`config.mk`:
```
export PLATFORM = ihp-sg13g2
export DESIGN_NAME = unidade_controle_param
export DESIGN_NICKNAME = d
export VERILOG_FILES = /design/src/rtl/unidade_controle_param.sv
export SDC_FILE = /design/constraint.sdc
export NUM_CORES = 1
export LEC_CHECK = 0
export ABC_AREA = 1
export BUFFER_PORTS_ARGS = -buffer_cell sg13g2_buf_2
export CORE_AREA = 24 24 87 90
export CTS_CLUSTER_SIZE = 7
export DETAILED_ROUTE_END_ITERATION = 10
export DIE_AREA = 0 0 111 114
export SLEW_MARGIN = 20
export SYNTH_ARGS = -nofsm -noshare
export SYNTH_HDL_FRONTEND = slang
export SYNTH_SLANG_ARGS = --single-unit
export TNS_END_PERCENT = 30
```
`constraint.sdc`:
```
create_clock -name Clock -period 1.6 [get_ports Clock]
set_clock_uncertainty 0.2 [all_clocks]
set_input_delay 0.48 -clock Clock [delete_from_list [all_inputs] [get_ports Clock]]
set_output_delay 0.48 -clock Clock [all_outputs]
set_load 0.02 [all_outputs]
```
`src/rtl/unidade_controle_param.sv`:
```
// Step-sequenced control unit for the mv/mvi/add/sub datapath.
// Decodes the IR into register, ALU and bus enables over T0..T3.
module unidade_controle_param #(
  parameter int NREG     = 8,
  parameter int REG_BITS = 3,
  parameter int OPC_BITS = 3,
  localparam int IW      = OPC_BITS + 2 * REG_BITS
) (
  input  logic            Clock,
  input  logic            Reset,
  input  logic            Run,
  input  logic [IW-1:0]   Instrucao,
  output logic            IRin,
  output logic [NREG-1:0] Rin,
  output logic [NREG-1:0] Rout,
  output logic            Ain,
  output logic            Gin,
  output logic            Gout,
  output logic            AddSub,
  output logic            DINout,
  output logic            Done,
  output logic            Busy,
  output logic            Illegal,
  output logic [1:0]      Tstep
);

  localparam logic [2:0] S_IDLE = 3'd0;
  localparam logic [2:0] S_T0   = 3'd1;
  localparam logic [2:0] S_T1   = 3'd2;
  localparam logic [2:0] S_T2   = 3'd3;
  localparam logic [2:0] S_T3   = 3'd4;

  localparam logic [OPC_BITS-1:0] OP_MV  = OPC_BITS'(0);
  localparam logic [OPC_BITS-1:0] OP_MVI = OPC_BITS'(1);
  localparam logic [OPC_BITS-1:0] OP_ADD = OPC_BITS'(2);
  localparam logic [OPC_BITS-1:0] OP_SUB = OPC_BITS'(3);

  logic [2:0]          state_q;
  logic [2:0]          state_d;
  logic [OPC_BITS-1:0] opc;
  logic [REG_BITS-1:0] rx;
  logic [REG_BITS-1:0] ry;
  logic [NREG-1:0]     rx_oh;
  logic [NREG-1:0]     ry_oh;
  logic                rx_ok;
  logic                ry_ok;
  logic [2:0]          fin_st;

  assign opc = Instrucao[IW-1 -: OPC_BITS];
  assign rx  = Instrucao[2*REG_BITS-1 -: REG_BITS];
  assign ry  = Instrucao[REG_BITS-1:0];

  assign rx_ok = int'(rx) < NREG;
  assign ry_ok = int'(ry) < NREG;

  always_comb begin
    rx_oh = '0;
    ry_oh = '0;
    for (int i = 0; i < NREG; i++) begin
      rx_oh[i] = (int'(rx) == i);
      ry_oh[i] = (int'(ry) == i);
    end
  end

  // A finishing step chains straight into the next fetch when Run is held.
  assign fin_st = Run ? S_T0 : S_IDLE;

  always_comb begin
    state_d = state_q;
    IRin    = 1'b0;
    Rin     = '0;
    Rout    = '0;
    Ain     = 1'b0;
    Gin     = 1'b0;
    Gout    = 1'b0;
    AddSub  = 1'b0;
    DINout  = 1'b0;
    Done    = 1'b0;
    Illegal = 1'b0;
    Tstep   = 2'b00;
    Busy    = 1'b1;
    case (state_q)
      S_IDLE: begin
        Busy = 1'b0;
        if (Run) state_d = S_T0;
      end
      S_T0: begin
        IRin    = 1'b1;
        state_d = S_T1;
      end
      S_T1: begin
        Tstep = 2'b01;
        if (opc == OP_MV && rx_ok && ry_ok) begin
          Rin     = rx_oh;
          Rout    = ry_oh;
          Done    = 1'b1;
          state_d = fin_st;
        end else if (opc == OP_MVI && rx_ok) begin
          DINout  = 1'b1;
          Rin     = rx_oh;
          Done    = 1'b1;
          state_d = fin_st;
        end else if ((opc == OP_ADD || opc == OP_SUB)
                     && rx_ok && ry_ok) begin
          Rout    = rx_oh;
          Ain     = 1'b1;
          state_d = S_T2;
        end else begin
          Done    = 1'b1;
          Illegal = 1'b1;
          state_d = fin_st;
        end
      end
      S_T2: begin
        Tstep   = 2'b10;
        Rout    = ry_oh;
        Gin     = 1'b1;
        AddSub  = (opc == OP_SUB);
        state_d = S_T3;
      end
      S_T3: begin
        Tstep   = 2'b11;
        Gout    = 1'b1;
        Rin     = rx_oh;
        Done    = 1'b1;
        state_d = fin_st;
      end
      default: begin
        Busy    = 1'b0;
        state_d = S_IDLE;
      end
    endcase
  end

  always_ff @(posedge Clock) begin
    if (Reset) state_q <= S_IDLE;
    else       state_q <= state_d;
  end

endmodule

```
==> results.py, run 1 <==
metrics = {
    "status": {
        "status": "finished with violations",
        "violations": "setup timing",
    },
    "yosys": {
        "syn_avg_cell_area_um2": 9.770,
        "synth_simple_gate_area_share_pct": 65.71,
        "synth_cell_type_count": 19,
        "ys_top_cells_by_count": "nand2_1 (19), inv_1 (14), nor2b_1 (12), nor3_1 (12), nand3_1 (9)",
        "netlist.top_cell.by_area": "dfrbpq_1",
        "synth_cells": 91,
        "synthMuxAreaShare_pct": 0,
        "synth-seq-cells": 3,
        "synth_area_um2": 889.1,
        "synth_flop_cell": "dfrbpq_1",
        "synthXorXnorAreaFrac_pct": 0,
        "synth_compound_area_share_pct": 3.673,
        "yosysWarnings": 1,
        "synth_comb_area_leader": "simple AND/OR/NAND/NOR gates",
        "synthTopCellsByArea": "dfrbpq_1 (17%), nand2_1 (16%), nor2b_1 (12%), nor3_1 (12%), nand3_1 (9.2%)",
        "seq_area_frac_synth_pct": 16.53,
        "yosysMostFrequentCell": "nand2_1",
        "synth_top_area_share_pct": 16.53,
    },
    "timing": {
        "tightest_slew_ps": 192.1,
        "drv_fanout": 0,
        "setup_ws_ps": -132.6,
        "finalSetupViolCount": 18,
        "slew_violations": 0,
        "max_slew_margin_pct": 92.34,
        "fmax_mhz": 577.2,
        "period_needed_ps": 1733,
        "period_share_pct": 108.3,
        "hold_violations": 0,
        "grt_setup_unrepaired": "yes",
    },
    "route": {
        "ant_nets": 0,
        "wire_per_inst_um": 23.29,
        "dr.pass1.iters": 4,
        "first_iter_violations": 23,
        "drc": 0,
        "via_count": 732,
        "postRouteWirelength_mm": 3.424,
        "viasPerCell": 4.980,
    },
    "worst_setup_path": {
        "worstPathArrival_ps": 1050,
        "path_class": "input port to primary output",
        "end_kind": "primary output",
        "path_max_fanout": 8,
        "worstSetupStartpointType": "input port",
        "worstPathRequired_ps": 920,
    },
    "layout": {
        "postLayoutCoreUtil_pct": 46.33,
        "fin_cells": 147,
        "nNetsFinal": 160,
        "syn_to_final_growth_pct": 98.16,
        "largest_reg_flops": 3,
        "top_regs": "state_q: 3 flops",
        "antenna_cells_inserted": 0,
        "layout-drive-gt1-share_pct": 59.18,
        "regMostFlops": "state_q",
    },
    "clocking": {
        "root_buffer": "buf_2",
        "clk_latency_ps": 140,
        "cts_made_buffers": 3,
        "cts_tree": "done",
        "htreeDepth": 1,
        "ctsHoldBuffers": 0,
        "clock-sinks": 3,
        "clkSlewWorstSetupHoldPaths_ps": 30,
        "cts_buffer_depth": 2,
    },
    "floorplanning": {
        "die_y_um": 114,
        "core-area_mm2": 0.003803,
        "num_rows": 16,
        "die_area_mm2": 0.01265,
        "taps": 0,
        "pin_count": 39,
        "die_w_um": 111,
        "start_util_pct": 23.38,
    },
    "power": {
        "leakage_nw": 142.1,
        "swShare_pct": 32.12,
        "powerDensity_mw_per_mm2": 176.1,
        "ir_drop_uv": 2105,
        "switchingPower_mw": 0.09963,
        "pwr-share-seq_pct": 37.1,
        "intPower_mw": 0.2104,
        "p_clk_share_pct": 20.0,
        "p_comb_share_pct": 42.9,
    },
    "job": {
        "maxCapViolCount": 0,
    },
    "placement": {
        "place.gp.congestion": 0.5686,
        "placed_cells": 142,
        "place_hpwl_mm": 2.878,
        "port_buffers": 38,
    },
    "global_route": {
        "grt-ovfl-total": 0,
        "antenna_found_initial": 0,
        "grt_util_all_layers_pct": 3.747,
        "grt_max_degree": 9,
        "grt_pass1_vias": 776,
        "grt_pass1_wl_mm": 5.176,
    },
    "worst_hold_path": {
        "hold_path.class": "flop to flop",
    },
}
-- final timing paths --
| check | slack, ps | to | cells after the start | from |
|---|---|---|---|---|
| hold reg to reg | 200 | state_q[1] | 3 | state_q[2] |
| setup / recovery | -130 | Rout[2] | 7 | Instrucao[7] |
| setup reg to reg | 470 | state_q[0] | 7 | state_q[0] |
| hold / removal | 200 | state_q[1] | 3 | state_q[2] |
-- layout by cell type (no fill, tap or decap), drive strengths merged --
cell type and n:
nor2b 12, nand2 20, nand3 9, inv 17, nor2 10, dfrbpq 3
nor3 14, o21ai 1, a21oi 2, buf 54, nor4 1, tiehi 3
nand2b 1
-- power by group through the flow --
stage          sequential (mW)  combinational, mW  clock [mW]
2_1_floorplan            0.116             0.0603           0
3_3_place_gp             0.116              0.104           0
3_5_place_dp             0.116              0.108           0
4_1_cts                  0.115              0.126      0.0640
5_1_grt                  0.116              0.145      0.0699
6_report                 0.115              0.133      0.0621
-- layout make-up --
class                      count  area (um2)
sequential                     3       148.8
inverter                      16       117.9
clock inverter                 1       5.443
multi-input combinational     70       747.5
tie                            3       21.77
fill                         255        2041
clock buffer                   3       27.22
timing repair buffer          51       693.1
-- metrics by stage --
stage	hold WS [ps]	total power [mW]	area (um2)	setup TNS, ps	setup WS [ps]
finish	195.3	0.3102	1762	-1792	-132.6
floorplan	189.4	0.1764	932.6	0	4.640
CTS	230.4	0.3052	1677	-1909	-139.6
detailed placement	219.6	0.2235	1357	-2959	-203.7
global route	228.4	0.3304	1762	-2816	-188.7
global placement	223.2	0.2198	1357	-2282	-152.4
-- worst max-delay path: stages --
cell and delay, ps:
buf_16 60, nor2_2 60, nand3_1 110, nand2_2 100, nand3_1 110, nand2_2 50, buf_8 80
-- kinds of logic after synthesis --
family | count (synthesis)
AO/OA/AOI/OAI | 3
buffers and inverters | 17
flip-flops | 3
other | 1
AND/OR/NAND/NOR | 67
-- repair_timing --
action	CTS	global route
pin swaps	4	4
resized for setup	34	14
setup buffers	1	1
setup endpoints to repair	19	24
-- per-layer routing --
layer | vias to the layer above | GRT usage (%) | wire length, um
Metal4 | 0 | 0 | 52
Metal1 | 399 | - | -
Metal3 | 6 | 5.257 | 1397
Metal5 | - | 0 | 0
Metal2 | 327 | 10.45 | 1975
Power figures use the tool's default switching activity.
==> run 2: changes to the inputs <==
--- a/config.mk
+++ b/config.mk
@@ -7,10 +7,12 @@
 export LEC_CHECK = 0
 export ABC_AREA = 1
 export BUFFER_PORTS_ARGS = -buffer_cell sg13g2_buf_2
+export CAP_MARGIN = 10
 export CORE_AREA = 24 24 87 90
 export CTS_CLUSTER_SIZE = 7
 export DETAILED_ROUTE_END_ITERATION = 10
 export DIE_AREA = 0 0 111 114
+export REMOVE_ABC_BUFFERS = 1
 export SLEW_MARGIN = 20
 export SYNTH_ARGS = -nofsm -noshare
 export SYNTH_HDL_FRONTEND = slang
==> run 2 against run 1 <==
Via count grew 1.8%. Register-to-register slack gained 40 ps. Sequential share of layout area grew 1.2 points. Design area shrank 13%. Global-route usage shrank 0.31 points. The run still ends with setup timing unresolved. Critical path depth grew 2.
==> results.py, run 2 (synthesis gave the netlist of run 1 again) <==
metrics = {
    "global_route": {
        "grt-ovfl-total": 0,
        "grt_pass1_vias": 719,
        "antenna_found_initial": 0,
        "grt_pass1_wl_mm": 4.658,
        "grt_util_all_layers_pct": 3.435,
        "grt_max_degree": 9,
    },
    "timing": {
        "period_share_pct": 110.3,
        "max_slew_margin_pct": 92.31,
        "drv_fanout": 0,
        "fmax_mhz": 566.5,
        "slew_violations": 0,
        "setup_ws_ps": -165.3,
        "tightest_slew_ps": 192.8,
        "worst_hold_slack_ps": 248.3,
        "hold_violations": 0,
        "period_needed_ps": 1765,
        "tns_ps": -2159,
        "grt_setup_unrepaired": "yes",
        "finalSetupViolCount": 20,
    },
    "layout": {
        "nNetsFinal": 160,
        "top_regs": "state_q: 3 flops",
        "final_cell_mix": "buf_2 (40), nand2_1 (15), inv_1 (11), nor2b_1 (11)",
        "antenna_cells_inserted": 0,
        "fin_area_mm2": 0.001530,
        "regMostFlops": "state_q",
        "largest_reg_flops": 3,
        "layout-drive-gt1-share_pct": 48.30,
        "layout_commonest_cell": "buf_2",
        "syn_to_final_growth_pct": 72.04,
    },
    "route": {
        "via_count": 745,
        "route.metal4.wl_um": 43,
        "viasPerCell": 5.068,
        "ant_nets": 0,
        "drt-metal2-wl_mm": 1.410,
        "postRouteWirelength_mm": 3.103,
        "wl_metal3_mm": 1.650,
        "drc": 0,
        "first_iter_violations": 25,
        "dr.pass1.iters": 4,
        "wire_per_inst_um": 21.11,
    },
    "power": {
        "powerDensity_mw_per_mm2": 196.0,
        "switchingPower_mw": 0.09641,
        "pwr-share-seq_pct": 38.4,
        "ir_drop_uv": 710.5,
        "intPower_mw": 0.2033,
        "p_clk_share_pct": 20.7,
        "p_comb_share_pct": 40.9,
        "swShare_pct": 32.15,
        "finalPower_mw": 0.2999,
        "leakage_nw": 151.5,
    },
    "job": {
        "maxCapViolCount": 0,
    },
    "clocking": {
        "clock-sinks": 3,
        "cts_made_buffers": 3,
        "cts_tree": "done",
        "clk_latency_ps": 130,
        "clkSlewWorstSetupHoldPaths_ps": 30,
        "htreeDepth": 1,
        "root_buffer": "buf_2",
        "cts_buffer_depth": 2,
    },
    "floorplanning": {
        "die_w_um": 111,
        "core-area_mm2": 0.003803,
        "start_util_pct": 23.38,
        "num_rows": 16,
        "pin_count": 39,
        "taps": 0,
        "die_area_mm2": 0.01265,
        "die_y_um": 114,
    },
    "worst_setup_path": {
        "worstPathRequired_ps": 920,
        "path_class": "input port to primary output",
        "end_kind": "primary output",
        "worstPathArrival_ps": 1090,
        "worstSetupStartpointType": "input port",
        "reg2regPathDepth": 7,
        "path_max_fanout": 8,
    },
    "placement": {
        "port_buffers": 38,
        "place.gp.congestion": 0.5957,
        "place_hpwl_mm": 2.692,
        "post_dp_cell_area_mm2": 0.001299,
    },
    "status": {
        "violations": "setup timing",
        "status": "finished with violations",
    },
    "worst_hold_path": {
        "min_path_cells": 3,
        "hold_path.class": "flop to flop",
    },
}
==> run 2: per-layer routing <==
layer	share of wire, %	global-route usage [%]	up-vias
Metal5	0	0	-
Metal1	-	-	398
Metal2	45	7.559	343
Metal4	1.4	0	0
Metal3	53	6.309	4
==> run 2: layout make-up <==
cell class              count  area, um2
clock buffers               3      27.22
clock inverters             1      5.443
fillers                   255       2273
inverters                  16      101.6
multi-input cells          70      685.8
flip-flops and latches      3      147.0
tie cells                   3      21.77
repair buffers             51      540.7
==> run 2: timing repair <==
action,CTS,global route
setup endpoints to repair,19,24
pin swaps,5,9
resized for setup,10,15
setup buffers,1,4
hold buffers,0,0
==> run 2: power by group through the flow <==
| stage | Combinational (mW) | Sequential [mW] | Clock, mW |
|---|---|---|---|
| after floorplan | 0.0584 | 0.116 | 0 |
| after global placement | 0.102 | 0.115 | 0 |
| after detailed placement | 0.103 | 0.116 | 0 |
| after CTS | 0.113 | 0.115 | 0.0640 |
| after global routing | 0.134 | 0.115 | 0.0722 |
| final | 0.123 | 0.115 | 0.0621 |
==> run 2: worst paths after layout <==
kind                     start         end  slack (ps)
hold / removal      state_q[2]  state_q[1]         250
hold reg to reg     state_q[2]  state_q[1]         250
setup reg to reg    state_q[1]  state_q[0]         510
setup / recovery  Instrucao[8]     Rout[2]        -170
==> run 2: critical path, cell delays in order <==
cell	delay [ps]
buf_16	60
buf_1	70
nor2_2	60
inv_2	40
nor2_2	80
buf_8	100
nand2_1	50
nand2_1	50
buf_2	110
==> run 2: metrics by stage <==
stage,instances,utilization [%],setup slack (ps)
floorplan,92,-,-89.28
CTS,143,37.60,-146.1
detailed placement,138,34.16,-178.2
global route,147,40.22,-210.8
finish,147,40.22,-165.3
global placement,138,34.16,-177.6
==> run 3: changes to the inputs <==
--- a/config.mk
+++ b/config.mk
@@ -6,12 +6,12 @@
 export NUM_CORES = 1
 export LEC_CHECK = 0
 export ABC_AREA = 1
-export BUFFER_PORTS_ARGS = -buffer_cell sg13g2_buf_2
 export CAP_MARGIN = 10
 export CORE_AREA = 24 24 87 90
 export CTS_CLUSTER_SIZE = 7
 export DETAILED_ROUTE_END_ITERATION = 10
 export DIE_AREA = 0 0 111 114
+export DONT_BUFFER_PORTS = 1
 export REMOVE_ABC_BUFFERS = 1
 export SLEW_MARGIN = 20
 export SYNTH_ARGS = -nofsm -noshare
==> run 3 against run 2 <==
The run still ends with setup timing unresolved. Maximum frequency rose by 6.2%. Clock power rose by 6.0%. Hold slack got worse by 58 ps. Design area fell by 14%. Sequential power barely moved. Core utilization fell by 5.6 points. Global-route usage rose by 0.074 points. First-iteration DRC count rose by 100%. Via count fell by 11%. Sequential cell count did not move. Clock-buffer cell count did not move. Sequential share of layout area rose by 2.0 points.
==> results.py, run 3 (synthesis gave the netlist of run 1 again) <==
metrics = {
    "status": {
        "status": "finished with violations",
        "violations": "setup timing",
    },
    "worst_hold_path": {
        "min_path_cells": 1,
        "worstHoldEndpoint": "state_q[1]",
        "hold_path.class": "input port to flop",
        "hp-start": "Reset",
    },
    "layout": {
        "regMostFlops": "state_q",
        "nNetsFinal": 140,
        "syn_to_final_growth_pct": 48.16,
        "layout-drive-gt1-share_pct": 44.09,
        "final_cell_mix": "nand2_2 (17), buf_2 (17), inv_1 (15), buf_1 (15), nor2b_1 (11)",
        "top_regs": "state_q: 3 flops",
        "fin_cells": 127,
        "largest_reg_flops": 3,
        "antenna_cells_inserted": 0,
    },
    "global_route": {
        "grt_max_degree": 9,
        "grt_pass1_wl_mm": 4.651,
        "grt_pass1_vias": 651,
        "grt-ovfl-total": 0,
        "antenna_found_initial": 0,
        "grt_util_all_layers_pct": 3.509,
    },
    "clocking": {
        "root_buffer": "buf_2",
        "clk_latency_ps": 140,
        "cts_made_buffers": 3,
        "htreeDepth": 1,
        "cts_tree": "done",
        "ctsHoldBuffers": 0,
        "cts_buffer_depth": 2,
        "clkSlewWorstSetupHoldPaths_ps": 30,
        "clock-sinks": 3,
    },
    "route": {
        "drt-metal2-wl_mm": 1.508,
        "wl_metal3_mm": 1.654,
        "viasPerCell": 5.244,
        "routed.top_layer": "Metal4",
        "via_count": 666,
        "postRouteWirelength_mm": 3.214,
        "route.metal4.wl_um": 52,
        "first_iter_violations": 50,
        "dr.pass1.iters": 4,
        "drc": 0,
        "wire_per_inst_um": 25.31,
        "ant_nets": 0,
    },
    "power": {
        "leakage_nw": 160.3,
        "p_clk_share_pct": 23.4,
        "swShare_pct": 33.19,
        "ir_drop_uv": 563.4,
        "powerDensity_mw_per_mm2": 213.2,
        "p_comb_share_pct": 35.3,
        "pwr-share-seq_pct": 41.3,
        "switchingPower_mw": 0.09320,
        "intPower_mw": 0.1874,
    },
    "worst_setup_path": {
        "path_class": "input port to primary output",
        "r2r-end": "state_q[1]",
        "worstSetupStartpointType": "input port",
        "worstPathArrival_ps": 980,
        "cp_slowest_cell": "nor3_1",
        "worstPathRequired_ps": 920,
        "path_max_fanout": 5,
        "reg2reg_from": "state_q[2]",
        "reg2regPathDepth": 6,
        "cpPeakStageDelay_ps": 170,
        "cp_cell_sequence": "inv_1 -> nor3_1 -> nor2b_1 -> buf_2",
        "reg2reg_slack_ps": 360,
        "end_kind": "primary output",
    },
    "placement": {
        "placed_cells": 115,
        "preCtsSetupSlack_ps": -87.02,
        "place_hpwl_mm": 2.700,
        "port_buffers": 0,
        "place.gp.congestion": 0.6021,
    },
    "floorplanning": {
        "num_rows": 16,
        "die_area_mm2": 0.01265,
        "core-area_mm2": 0.003803,
        "taps": 0,
        "die_y_um": 114,
        "start_util_pct": 23.38,
        "pin_count": 39,
        "die_w_um": 111,
    },
    "timing": {
        "finalSetupViolCount": 17,
        "fmax_mhz": 601.6,
        "period_needed_ps": 1662,
        "period_share_pct": 103.9,
        "drv_fanout": 0,
        "max_slew_margin_pct": 84.63,
        "grt_setup_unrepaired": "yes",
        "slew_violations": 0,
        "tightest_slew_ps": 385.5,
        "setup_ws_ps": -62.13,
        "hold_violations": 0,
    },
    "job": {
        "maxCapViolCount": 0,
    },
}
## run 3: worst max path at each step
stage,startpoint,to,slack (ps),cells past startpoint
3_5_place_dp,Instrucao[7],Rout[7],-90,7
4_1_cts,state_q[1],Rout[0],-50,6
3_3_place_gp,Instrucao[7],Rout[3],-60,7
2_1_floorplan,Instrucao[7],Rout[0],-90,6
5_1_grt,Instrucao[3],Rin[5],-130,4
6_report,Instrucao[3],Rin[5],-60,4
## run 3: what timing repair did
item | in CTS | in global routing
pin swaps | 6 | 4
gates resized for setup | 18 | 17
setup buffers | 3 | 6
endpoints found under the setup margin | 18 | 23
## run 3: layout make-up
class	count	area (um2)
Clock buffer	3	27.22
Timing Repair Buffer	31	283.0
Inverter	16	94.35
Multi-Input combinational cell	70	733.0
Sequential cell	3	152.4
Fill cell	270	2486
Tie cell	3	21.77
Clock inverter	1	5.443
## run 3: metrics by stage
| step | total power, mW | area [um2] | hold slack [ps] | util (%) | TNS, ps |
|---|---|---|---|---|---|
| after global routing | 0.2992 | 1317 | 174.6 | 34.64 | -1711 |
| after global placement | 0.1928 | 1067 | 265.4 | 28.05 | -754.6 |
| after detailed placement | 0.1959 | 1067 | 295.3 | 28.05 | -1082 |
| final | 0.2808 | 1317 | 190.2 | 34.64 | -563.9 |
| after floorplan | 0.1744 | 880.0 | 189.4 | - | -714.3 |
| after CTS | 0.2705 | 1196 | 186.7 | 31.44 | -495.2 |
## run 3: routing by layer
layer | vias up | GRT usage (%)
Metal1 | 356 | -
Metal2 | 299 | 8.484
Metal3 | 11 | 5.882
Metal4 | 0 | 0
Metal5 | - | 0
## run 3: critical path: cells and delay by family
family	cells	cell delay, ps
buffers and inverters	2	180
AND/OR/NAND/NOR	2	320
## run 3: power by group through the flow
stage               clock (mW)  combinational (mW)  sequential, mW
detailed placement           0              0.0801           0.116
global placement             0              0.0775           0.115
global route            0.0750               0.108           0.116
finish                  0.0658              0.0991           0.116
floorplan                    0              0.0584           0.116
CTS                     0.0672              0.0870           0.116
